### config.mk
export PLATFORM = ihp-sg13g2
export DESIGN_NAME = spi_master
export DESIGN_NICKNAME = d
export VERILOG_FILES = /design/src/rtl/spi_pkg.sv /design/src/rtl/spi_master.sv
export SDC_FILE = /design/constraint.sdc
export NUM_CORES = 1
export LEC_CHECK = 0
export ABC_AREA = 1
export BUFFER_PORTS_ARGS = -buffer_cell sg13g2_buf_1
export CORE_MARGIN = 20
export CORE_UTILIZATION = 45
export DETAILED_ROUTE_END_ITERATION = 10
export GPL_ROUTABILITY_DRIVEN = 0
export PLACE_DENSITY = 0.65
export SLEW_MARGIN = 15
export SYNTH_ARGS = -nofsm -noshare
export SYNTH_HDL_FRONTEND = slang
export SYNTH_SLANG_ARGS = --single-unit
### constraint.sdc
create_clock -name sys_clk -period 1.27 [get_ports sys_clk]
set_input_delay 0.0635 -clock sys_clk [delete_from_list [all_inputs] [get_ports sys_clk]]
set_output_delay 0.0635 -clock sys_clk [all_outputs]
set_load 0.02 [all_outputs]
### src/rtl/spi_pkg.sv
// Shared SPI definitions: state encoding, default timing constants and a
// small helper for the terminal count of a phase counter.
package spi_pkg;

  // Default timing, in sys_clk cycles
  localparam int unsigned DEF_CLK_DIV  = 4;
  localparam int unsigned DEF_CS_SETUP = 2;
  localparam int unsigned DEF_CS_HOLD  = 2;
  localparam int unsigned DEF_CS_GAP   = 2;

  localparam int unsigned BITS_PER_XFER = 8;

  // Master state encoding (plain constants so older tools can share them)
  localparam logic [2:0] ST_IDLE  = 3'd0;
  localparam logic [2:0] ST_SETUP = 3'd1;
  localparam logic [2:0] ST_LOW   = 3'd2;
  localparam logic [2:0] ST_HIGH  = 3'd3;
  localparam logic [2:0] ST_HOLD  = 3'd4;
  localparam logic [2:0] ST_GAP   = 3'd5;

  // True on the last cycle of a phase that lasts len cycles (len in 1..255)
  function automatic logic phase_last(input logic [7:0] cnt, input int unsigned len);
    return cnt == 8'(len - 1);
  endfunction

endpackage

### src/rtl/spi_master.sv
// SPI master, mode 0, one byte per transfer, MSB first.
// Frame: CS_N falls, setup delay, 8 SCK periods, hold delay, CS_N rises,
// minimum gap, then done is pulsed together with the received byte.
module spi_master
  import spi_pkg::*;
#(
  parameter int unsigned CLK_DIV  = DEF_CLK_DIV,
  parameter int unsigned CS_SETUP = DEF_CS_SETUP,
  parameter int unsigned CS_HOLD  = DEF_CS_HOLD,
  parameter int unsigned CS_GAP   = DEF_CS_GAP
) (
  input  logic       sys_clk,
  input  logic       rst_n,
  input  logic       start,
  input  logic [7:0] txd_data,
  input  logic       MISO,
  output logic       CS_N,
  output logic       SCK,
  output logic       MOSI,
  output logic [7:0] rxd_data,
  output logic       busy,
  output logic       done
);

  logic [2:0] state_q, state_d;
  logic [7:0] phase_q, phase_d;   // cycles spent in the current state
  logic [3:0] bit_q, bit_d;       // completed SCK periods
  logic [7:0] tx_q, tx_d;         // bit being driven on MOSI sits in [7]
  logic [7:0] rx_q, rx_d;         // receive shift register, fills from LSB
  logic [7:0] rxd_q, rxd_d;
  logic       cs_n_q, cs_n_d;
  logic       sck_q, sck_d;
  logic       mosi_q, mosi_d;
  logic       busy_q, busy_d;
  logic       done_q, done_d;
  logic [3:0] bit_inc;

  // Saturating bit count so a stray extra HIGH phase can never wrap to 0
  assign bit_inc = (bit_q == 4'(BITS_PER_XFER)) ? bit_q : bit_q + 4'd1;

  // Next-state and output logic for the transfer sequencer
  always_comb begin
    // NOTE: every signal gets a default before the case so no path leaves
    // one unassigned, which would otherwise infer a latch.
    state_d = state_q;
    phase_d = phase_q + 8'd1;
    bit_d   = bit_q;
    tx_d    = tx_q;
    rx_d    = rx_q;
    rxd_d   = rxd_q;
    cs_n_d  = cs_n_q;
    sck_d   = sck_q;
    mosi_d  = mosi_q;
    busy_d  = busy_q;
    done_d  = 1'b0;

    case (state_q)
      ST_IDLE: begin
        phase_d = 8'd0;
        if (start) begin
          state_d = ST_SETUP;
          bit_d   = 4'd0;
          tx_d    = txd_data;
          rx_d    = 8'h00;
          cs_n_d  = 1'b0;
          sck_d   = 1'b0;
          mosi_d  = txd_data[7];
          busy_d  = 1'b1;
        end
      end

      ST_SETUP: begin
        if (phase_last(phase_q, CS_SETUP)) begin
          state_d = ST_LOW;
          phase_d = 8'd0;
        end
      end

      ST_LOW: begin
        if (phase_last(phase_q, CLK_DIV)) begin
          // Rising SCK edge: MISO has been stable for the whole low phase
          state_d = ST_HIGH;
          phase_d = 8'd0;
          sck_d   = 1'b1;
          rx_d    = {rx_q[6:0], MISO};
        end
      end

      ST_HIGH: begin
        if (phase_last(phase_q, CLK_DIV)) begin
          phase_d = 8'd0;
          sck_d   = 1'b0;
          bit_d   = bit_inc;
          if (bit_inc >= 4'(BITS_PER_XFER)) begin
            state_d = ST_HOLD;
            mosi_d  = 1'b0;
          end else begin
            state_d = ST_LOW;
            tx_d    = {tx_q[6:0], 1'b0};
            mosi_d  = tx_q[6];
          end
        end
      end

      ST_HOLD: begin
        if (phase_last(phase_q, CS_HOLD)) begin
          state_d = ST_GAP;
          phase_d = 8'd0;
          cs_n_d  = 1'b1;
        end
      end

      ST_GAP: begin
        if (phase_last(phase_q, CS_GAP)) begin
          state_d = ST_IDLE;
          phase_d = 8'd0;
          bit_d   = 4'd0;
          rxd_d   = rx_q;
          done_d  = 1'b1;
          busy_d  = 1'b0;
        end
      end

      default: begin
        state_d = ST_IDLE;
        phase_d = 8'd0;
        bit_d   = 4'd0;
        cs_n_d  = 1'b1;
        sck_d   = 1'b0;
        mosi_d  = 1'b0;
        busy_d  = 1'b0;
      end
    endcase
  end

  // State and output registers; reset puts the bus in its idle levels
  always_ff @(posedge sys_clk or negedge rst_n) begin
    if (!rst_n) begin
      state_q <= ST_IDLE;
      phase_q <= 8'd0;
      bit_q   <= 4'd0;
      tx_q    <= 8'h00;
      rx_q    <= 8'h00;
      rxd_q   <= 8'h00;
      cs_n_q  <= 1'b1;
      sck_q   <= 1'b0;
      mosi_q  <= 1'b0;
      busy_q  <= 1'b0;
      done_q  <= 1'b0;
    end else begin
      // NOTE: non-blocking assignments so every register samples the values
      // from before this edge, independent of statement order.
      state_q <= state_d;
      phase_q <= phase_d;
      bit_q   <= bit_d;
      tx_q    <= tx_d;
      rx_q    <= rx_d;
      rxd_q   <= rxd_d;
      cs_n_q  <= cs_n_d;
      sck_q   <= sck_d;
      mosi_q  <= mosi_d;
      busy_q  <= busy_d;
      done_q  <= done_d;
    end
  end

  assign CS_N     = cs_n_q;
  assign SCK      = sck_q;
  assign MOSI     = mosi_q;
  assign rxd_data = rxd_q;
  assign busy     = busy_q;
  assign done     = done_q;

endmodule
==> impl_metrics.yaml, run 1 <==
detailed_routing:
  drt-initial-drc-count: 54
  wl_metal4_um: 76
  post_drt_wl_per_cell_um: 20.0
  drcViolationCount: 0
  routed_wl_um: 6210
  dr.pass1.iters: 3
  vias: 1743
  wl_metal2_um: 3270
  ant_nets: 0
  viasPerCell: 5.62
  metal3_length_um: 2870
cts:
  htree_levels: 3
  insertion_delay_ns: 0.23
  clock-sinks: 43
  clk_pin_slew_ns: 0.04
  cts_buffers: 9
  clockRootBuffer: "buf_4"
  max-clock-path-buffers: 2
  cts_tree: "built"
final_layout:
  fill_cells: 500
  area_growth_pct: 12.0
  diodes: 0
  nets: 319
  drive_gt1_share_pct: 12.3
global_route:
  grt_pass1_wl_um: 10200
  grt_pass1_vias: 1863
  grt_start_max_net_pins: 9
  metal2_usage_pct: 12.5
  grt-busiest-layer: "Metal2"
  use_metal3_pct: 8.54
  use_metal4_pct: 0
  grtUsageTotal_pct: 5.13
  antenna_found_initial: 0
  gr-total-overflow: 0
setup_path:
  max_stage_delay_ns: 0.23
  critPathRequiredTime_ns: 1.38
  arrival_ns: 1.26
  critPathBufInv: 2
  worstPathMaxFanout: 7
  path_cells: "nor2_2 > nand2_1 > nor2_2 > inv_1 > nand2_1 > nor2_2 > buf_1 > nand3_1 > nand2_1"
  cp_slowest_cell: "dfrbpq_1"
  path_class: "register to register"
  crit_family: "simple AND/OR/NAND/NOR gates"
  crit_path_end_kind: "register"
  startpoint_type: "register"
power_and_ir_drop:
  clkPwrFrac_pct: 23.9
  total_leakage_power_nw: 268
  p_seq_share_pct: 74.1
  ir_drop_uv: 6030
  switching_share_pct: 14.1
  p_sw_mw: 0.346
  p_int_mw: 2.11
  p_total_mw: 2.45
  combPwrFrac_pct: 2.1
  power_density_mw_per_mm2: 555
yosys:
  yosys_register_bits: 43
  synth.distinct_cells: 23
  ys_warn_count: 1
  yosysSeqAreaShare_pct: 53.4
  synth_area_mm2: 0.00394
  syn_inst: 256
  avgSynthCellArea_um2: 15.4
  syn-num-nets: 268
  dominantRegCellSynth: "dfrbpq_1"
timing:
  setup_violations: 0
  timing.final.crit_share_pct: 90.5
  skew_ns: 0.00534
  slew_violations: 0
  drv_fanout: 0
  slew_headroom_pct: 86.1
  max_freq_mhz: 870
  rsz0062_at_grt: "false"
  hold_ws_ns: 0.0643
  finalSetupTns_ns: 0
  finalHoldViolations: 0
  fin_crit_ns: 1.15
  tightestPinTransition_ns: 0.349
floorplan:
  rows: 24
  core_area_mm2: 0.00845
  die_area_mm2: 0.0179
  ios: 25
  nWellTaps: 0
  fp.dieH_um: 134
  die_width_um: 134
  start_util_pct: 46.7
placement:
  hpwl_um: 4620
  io_buffers: 24
min_path:
  min_path_type: "input port to register"
run_status:
  outcome: "completed"
run:
  maxCapViolations: 0
-- power by group through the flow --
stage          clock network (mW)  registers, mW  logic, mW
2_1_floorplan                   0           1.84     0.0124
3_3_place_gp                    0           1.84     0.0500
3_5_place_dp                    0           1.84     0.0503
4_1_cts                     0.605           1.82     0.0523
5_1_grt                     0.650           1.81     0.0574
6_report                    0.585           1.82     0.0509
-- tightest hold or removal path, cell delays in order --
cell and delay [ns]:
buf_1 0.08, nand4_1 0.07, o21ai_1 0.04
-- synth_stat cells, types with 3 or more instances --
cell	instances	area, um^2
o21ai_1	8	72.6
a21oi_1	5	45.4
nor2_1	17	123
nor2b_1	3	27.2
nand2_1	75	544
nor2_2	12	131
nand3_1	31	281
nand2_2	7	76.2
dfrbpq_1	43	2110
inv_1	20	109
nor3_1	11	99.8
mux2_1	8	145
-- metal layers --
layer	vias up	part of all wire (%)
Metal5	-	0
Metal4	0	1.2
Metal3	13	46
Metal2	767	53
Metal1	963	-
-- cell families (layout without fill, tap and decap cells) --
logic type | count (synthesis) | count (layout) | share of synthesized area, %
flip-flops | 43 | 43 | 53.4
AO/OA/AOI/OAI | 14 | 14 | 3.31
multiplexers | 8 | 8 | 3.68
XOR/XNOR | 2 | 2 | 0.736
buffers and inverters | 27 | 81 | 4.74
AND/OR/NAND/NOR | 162 | 162 | 34.1
-- layout make-up --
class / count / area, um^2 / share of cell area (%)
sequential: 43 / 2110 / 47.7
multi-input combinational: 186 / 1650 / 37.4
timing repair buffer: 43 / 356 / 8.05
inverter: 24 / 145 / 3.29
clock buffer: 9 / 131 / 2.96
clock inverter: 5 / 27.2 / 0.616
-- flip-flops by register name, indices dropped and copies added, names as in the netlist --
register	count
phase_q	8
rx_q	8
rxd_data	8
tx_q	7
bit_q	4
state_q	3
CS_N	1
MOSI	1
SCK	1
busy	1
done	1
-- per-stage QoR --
step	instances	utilization (%)	setup slack, ns	area [um^2]
after floorplan	256	-	0.287	3940
after global placement	293	50.0	0.103	4230
after detailed placement	293	50.0	0.102	4230
after CTS	308	52.1	0.0765	4400
after global routing	310	52.3	0.0374	4420
final	310	52.3	0.121	4420
-- path summary, 6_finish.rpt --
kind	startpoint	to	slack, ns	cells after the start
min	start	CS_N	0.06	3
min reg2reg	busy	busy	0.29	2
max	state_q[0]	rx_q[6]	0.12	9
max in group asynchronous	rst_n	rx_q[2]	0.83	3
min in group asynchronous	rst_n	phase_q[5]	0.18	1
max reg2reg	state_q[0]	rx_q[6]	0.12	9
-- cells in the final DEF, fill, tap and decap left out, drive strengths merged, types with 2 or more instances in the layout --
cell    Yosys  final
a21oi       5      5
buf         3     51
dfrbpq     43     43
inv        24     29
mux2        8      8
nand2      82     82
nand2b      2      2
nand3      31     31
nor2       29     29
nor2b       3      3
nor3       11     11
nor4        2      2
o21ai       8      8
-- what timing repair did --
| action | 4_1_cts | 5_1_grt |
|---|---|---|
| gates resized for setup | 0 | 1 |
| hold endpoints to repair | 1 | 0 |
| hold buffers | 1 | 0 |
| setup endpoints to repair | 0 | 2 |
| setup buffers | 0 | 2 |
(Power assumes the default switching activity.)
==> inputs of run 2 (changes only) <==
Settings changed: PLACE_DENSITY 0.65 to default, PLACE_DENSITY_LB_ADDON from default to 0.2.
==> run 2 against run 1 <==
Sequential share of layout area rose by 0.37 points. Worst setup slack got worse by 0.026 ns. Core utilization fell by 0.45 points. Count of clock-buffer cells in the layout did not move. Register-to-register slack got worse by 0.03 ns. Combinational power fell by 6.3%. Hold slack improved by 0.0096 ns. Critical path type unchanged. Largest cell class unchanged. Critical path depth did not move. Wire length rose by 1.1%. Maximum frequency fell by 2.2%.
==> impl_metrics.yaml, run 2 (synthesized netlist as in run 1, its figures left out) <==
setup_path:
  crit_path_end_kind: "register"
  rr_startpoint: "state_q[2]"
  max_stage_delay_ns: 0.25
  path_class: "register to register"
  path_cells: "nor2_2 > nand2_1 > nor2_2 > inv_1 > nand2_1 > nor2_2 > buf_1 > nand3_1 > nand2_1"
  cp_slowest_cell: "dfrbpq_1"
  startpoint: "state_q[2]"
  arrival_ns: 1.29
  worstPathMaxFanout: 8
  rrSetupSlack_ns: 0.09
  worstRegToRegCells: 9
  critPathRequiredTime_ns: 1.38
  startpoint_type: "register"
  r2r_end: "rx_q[1]"
floorplan:
  fp.dieH_um: 134
  die_area_mm2: 0.0179
  rows: 24
  nWellTaps: 0
  start_util_pct: 46.7
  ios: 25
  die_width_um: 134
  core_area_mm2: 0.00845
timing:
  finalHoldViolations: 0
  setup_violations: 0
  slew_violations: 0
  fin_crit_ns: 1.18
  finalSetupTns_ns: 0
  tightestPinTransition_ns: 0.365
  drv_fanout: 0
  timing.final.crit_share_pct: 92.6
  max_freq_mhz: 851
  skew_ns: 0.00456
  rsz0062_at_grt: "false"
  slew_headroom_pct: 85.4
global_route:
  gr-total-overflow: 0
  grt_pass1_vias: 1798
  antenna_found_initial: 0
  grtUsageTotal_pct: 5.27
  grt_pass1_wl_um: 10300
  grt_start_max_net_pins: 9
final_layout:
  fill_cells: 513
  nets: 317
  final_cells: 308
  final_common_cell: "nand2_1"
  final_cell_mix: "75 x nand2_1, 43 x dfrbpq_1, 36 x buf_1"
  diodes: 0
  drive_gt1_share_pct: 11.7
  seqCellArea_mm2: 0.00211
  area_growth_pct: 11.0
  multi_input_area_mm2: 0.00165
power_and_ir_drop:
  ir_drop_uv: 5680
  power_density_mw_per_mm2: 557
  total_leakage_power_nw: 269
cts:
  max-clock-path-buffers: 2
  clk_pin_slew_ns: 0.05
  clock-sinks: 43
  insertion_delay_ns: 0.23
  clockRootBuffer: "buf_4"
  cts_tree: "built"
  cts_buffers: 9
  htree_levels: 3
run:
  maxCapViolations: 0
min_path:
  min_from: "txd_data[0]"
  hold_depth: 4
  min_path_type: "input port to register"
  holdPathEnd: "tx_q[0]"
detailed_routing:
  drt-initial-drc-count: 82
  drcViolationCount: 0
  routed_wl_um: 6280
  ant_nets: 0
  viasPerCell: 5.62
  dr.pass1.iters: 4
  vias: 1730
  post_drt_wl_per_cell_um: 20.4
run_status:
  outcome: "completed"
placement:
  hpwl_um: 4770
  io_buffers: 24
  dpl.cell_count: 293
## run 2: power by group
group          switching (mW)  internal, mW
Sequential            0.00490          1.81
Combinational          0.0286        0.0190
Clock                   0.302         0.272
## run 2: repair_timing
| action | 4_1_cts | 5_1_grt |
|---|---|---|
| resized for setup | 0 | 0 |
| hold buffers | 1 | 0 |
| endpoints found under the hold margin | 1 | 0 |
| setup buffers | 0 | 0 |
## run 2: how the worst max path moves through the flow
stage | endpoint | slack, ns | depth (start not counted)
finish | rx_q[1] | 0.09 | 9
CTS | rx_q[1] | 0.10 | 9
global placement | bit_q[3] | 0.13 | 8
detailed placement | rx_q[1] | 0.12 | 9
global route | bit_q[2] | 0.002 | 8
floorplan | tx_q[3] | 0.29 | 9
## run 2: through the flow
stage	hold WS, ns	instance area (um^2)	util (%)	worst slack, ns	total power, mW
4_1_cts	0.0642	4380	51.8	0.103	2.46
2_1_floorplan	0.161	3940	-	0.287	1.85
3_5_place_dp	0.229	4210	49.8	0.117	1.89
3_3_place_gp	0.227	4210	49.8	0.133	1.89
6_report	0.0739	4380	51.8	0.0943	2.44
5_1_grt	0.0516	4380	51.8	0.00219	2.51
## run 2: area by class of cell
type,instances,share of cell area [%]
multi-input cells,186,37.7
clock buffers,9,2.98
flip-flops and latches,43,48.1
inverters,24,3.31
repair buffers,41,7.29
clock inverters,5,0.621
## run 2: layer usage
layer	routed length (um)	global-route usage [%]
Metal2	3340	13.1
Metal5	0	0
Metal4	90	0
Metal3	2850	8.56
## run 2: critical path, delay by kind of cell, from the launching register on
| kind | cells | cell delay, ns |
|---|---|---|
| buffers and inverters | 2 | 0.18 |
| flip-flops | 1 | 0.25 |
| AND/OR/NAND/NOR | 7 | 0.62 |
==> inputs of run 3 (changes only) <==
Settings changed: REMOVE_ABC_BUFFERS from default to 1.
==> run 3 against run 2 <==
Count of clock-buffer cells in the layout unchanged. Hold slack improved by 0.0021 ns. Wire length decreased by 7.1%. Worst setup slack improved by 0.033 ns. Final cell count increased by 0.32%. Final area increased by 0.12%. Register-to-register slack improved by 0.03 ns. Non-clock buffer count increased by 1. Critical path type unchanged. Core utilization increased by 0.064 points. Sequential power about the same.
==> impl_metrics.yaml, run 3 (synthesized netlist as in run 1, its figures left out) <==
setup_path:
  arrival_ns: 1.25
  critPathBufInv: 3
  cp_slowest_cell: "dfrbpq_1"
  critPathRequiredTime_ns: 1.38
  r2r_end: "tx_q[4]"
  max_stage_delay_ns: 0.25
  crit_path_end_kind: "register"
  path_class: "register to register"
  rrSetupSlack_ns: 0.13
  worstRegToRegCells: 8
  path_cells: "nand2_2 > nor2_2 > buf_2 > buf_1 > buf_1 > o21ai_1 > nand3_1 > nand2_1"
  worstPathMaxFanout: 8
  cp_num_cells: 8
  crit_family: "buffers and inverters"
  rr_startpoint: "state_q[0]"
  cp_common_cell: "buf_1"
  startpoint_type: "register"
min_path:
  min_from: "txd_data[0]"
  holdPathEnd: "tx_q[0]"
  min_path_type: "input port to register"
  hold_depth: 4
detailed_routing:
  ant_nets: 0
  wl_metal2_um: 3030
  top_layer_used: "Metal4"
  drcViolationCount: 0
  drt-initial-drc-count: 63
  post_drt_wl_per_cell_um: 18.9
  dr.pass1.iters: 4
  wl_metal4_um: 56
  routed_wl_um: 5840
  viasPerCell: 5.45
  metal3_length_um: 2750
  vias: 1683
cts:
  max-clock-path-buffers: 2
  insertion_delay_ns: 0.23
  clk_pin_slew_ns: 0.04
  clockRootBuffer: "buf_4"
  clock-sinks: 43
  cts_buffers: 9
  postCtsSetupRepairBufs: 0
  htree_levels: 3
  cts_tree: "built"
timing:
  skew_ns: 0.00602
  max_freq_mhz: 875
  finalHoldViolations: 0
  finalSetupTns_ns: 0
  drv_fanout: 0
  slew_violations: 0
  setup_violations: 0
  fin_crit_ns: 1.14
  rsz0062_at_grt: "false"
  slew_headroom_pct: 85.0
  tightestPinTransition_ns: 0.376
  timing.final.crit_share_pct: 90.0
floorplan:
  die_width_um: 134
  rows: 24
  die_area_mm2: 0.0179
  start_util_pct: 46.7
  nWellTaps: 0
  core_area_mm2: 0.00845
  fp.dieH_um: 134
  ios: 25
power_and_ir_drop:
  p_seq_share_pct: 74.7
  power_density_mw_per_mm2: 555
  switching_share_pct: 13.6
  combPwrFrac_pct: 1.9
  clkPwrFrac_pct: 23.5
  p_sw_mw: 0.331
  p_total_mw: 2.43
  p_int_mw: 2.10
  ir_drop_uv: 4660
  total_leakage_power_nw: 269
global_route:
  gr-total-overflow: 0
  grt_start_max_net_pins: 9
  grt_pass1_wl_um: 9940
  antenna_found_initial: 0
  grt_pass1_vias: 1807
  grtUsageTotal_pct: 4.89
run_status:
  outcome: "completed"
final_layout:
  nets: 318
  fin_util_pct: 51.9
  final_cell_mix: "75 x nand2_1, 42 x dfrbpq_1, 36 x buf_1"
  multi_input_area_mm2: 0.00165
  area_growth_pct: 11.2
  drive_gt1_share_pct: 12.3
  final_common_cell: "nand2_1"
  seqCellArea_mm2: 0.00211
  diodes: 0
  final_cells: 309
  fill_cells: 501
placement:
  dpl.cell_count: 294
  io_buffers: 24
  hpwl_um: 4550
run:
  maxCapViolations: 0
-- run 3: cell types whose count changed in the layout (fill, tap and decap cells not counted) --
cell and delta:
buf_2 +2, buf_4 -1, dfrbpq_1 -1, dfrbpq_2 +1
-- run 3: worst reg2reg max path: cells and delay by family (launching register included) --
kind,cells,stage delay (ns)
flops,1,0.25
compound gates,1,0.06
simple gates,4,0.29
buf+inv,3,0.43
-- run 3: worst max path at each step --
stage / from / endpoint / slack [ns]
after floorplan: state_q[0] / tx_q[0] / 0.22
after global placement: state_q[2] / rx_q[0] / 0.12
after detailed placement: state_q[2] / rx_q[0] / 0.13
after CTS: state_q[2] / rx_q[0] / 0.10
after global routing: state_q[0] / tx_q[2] / 0.02
final: state_q[0] / tx_q[4] / 0.13
-- run 3: layout make-up --
cell class | count | area share (%)
clock buffers | 9 | 2.98
repair buffers | 42 | 7.36
multi-input cells | 186 | 37.6
clock inverters | 5 | 0.621
inverters | 24 | 3.31
flip-flops and latches | 43 | 48.1
-- run 3: stage by stage --
stage | instance area, um^2 | worst slack (ns) | hold WS [ns]
floorplan | 3900 | 0.216 | 0.161
global placement | 4210 | 0.121 | 0.244
detailed placement | 4210 | 0.134 | 0.244
CTS | 4380 | 0.103 | 0.0625
global route | 4390 | 0.0184 | 0.0756
finish | 4390 | 0.128 | 0.0761
-- run 3: layer usage --
metal,vias to the layer above,global-route usage [%]
Metal5,-,0
Metal4,0,0
Metal3,8,8.34
Metal2,713,11.6
Metal1,962,-
-- run 3: repair_timing --
action / CTS / global route
hold buffers: 1 / 0
resized for setup: 0 / 1
endpoints found under the hold margin: 1 / 0
endpoints found under the setup margin: 0 / 1
-- run 3: power by group through the flow --
stage	registers [mW]	clock network, mW	logic (mW)
after floorplan	1.84	0	0.0124
after global placement	1.84	0	0.0447
after detailed placement	1.84	0	0.0448
after CTS	1.82	0.594	0.0469
after global routing	1.81	0.638	0.0514
final	1.82	0.571	0.0459
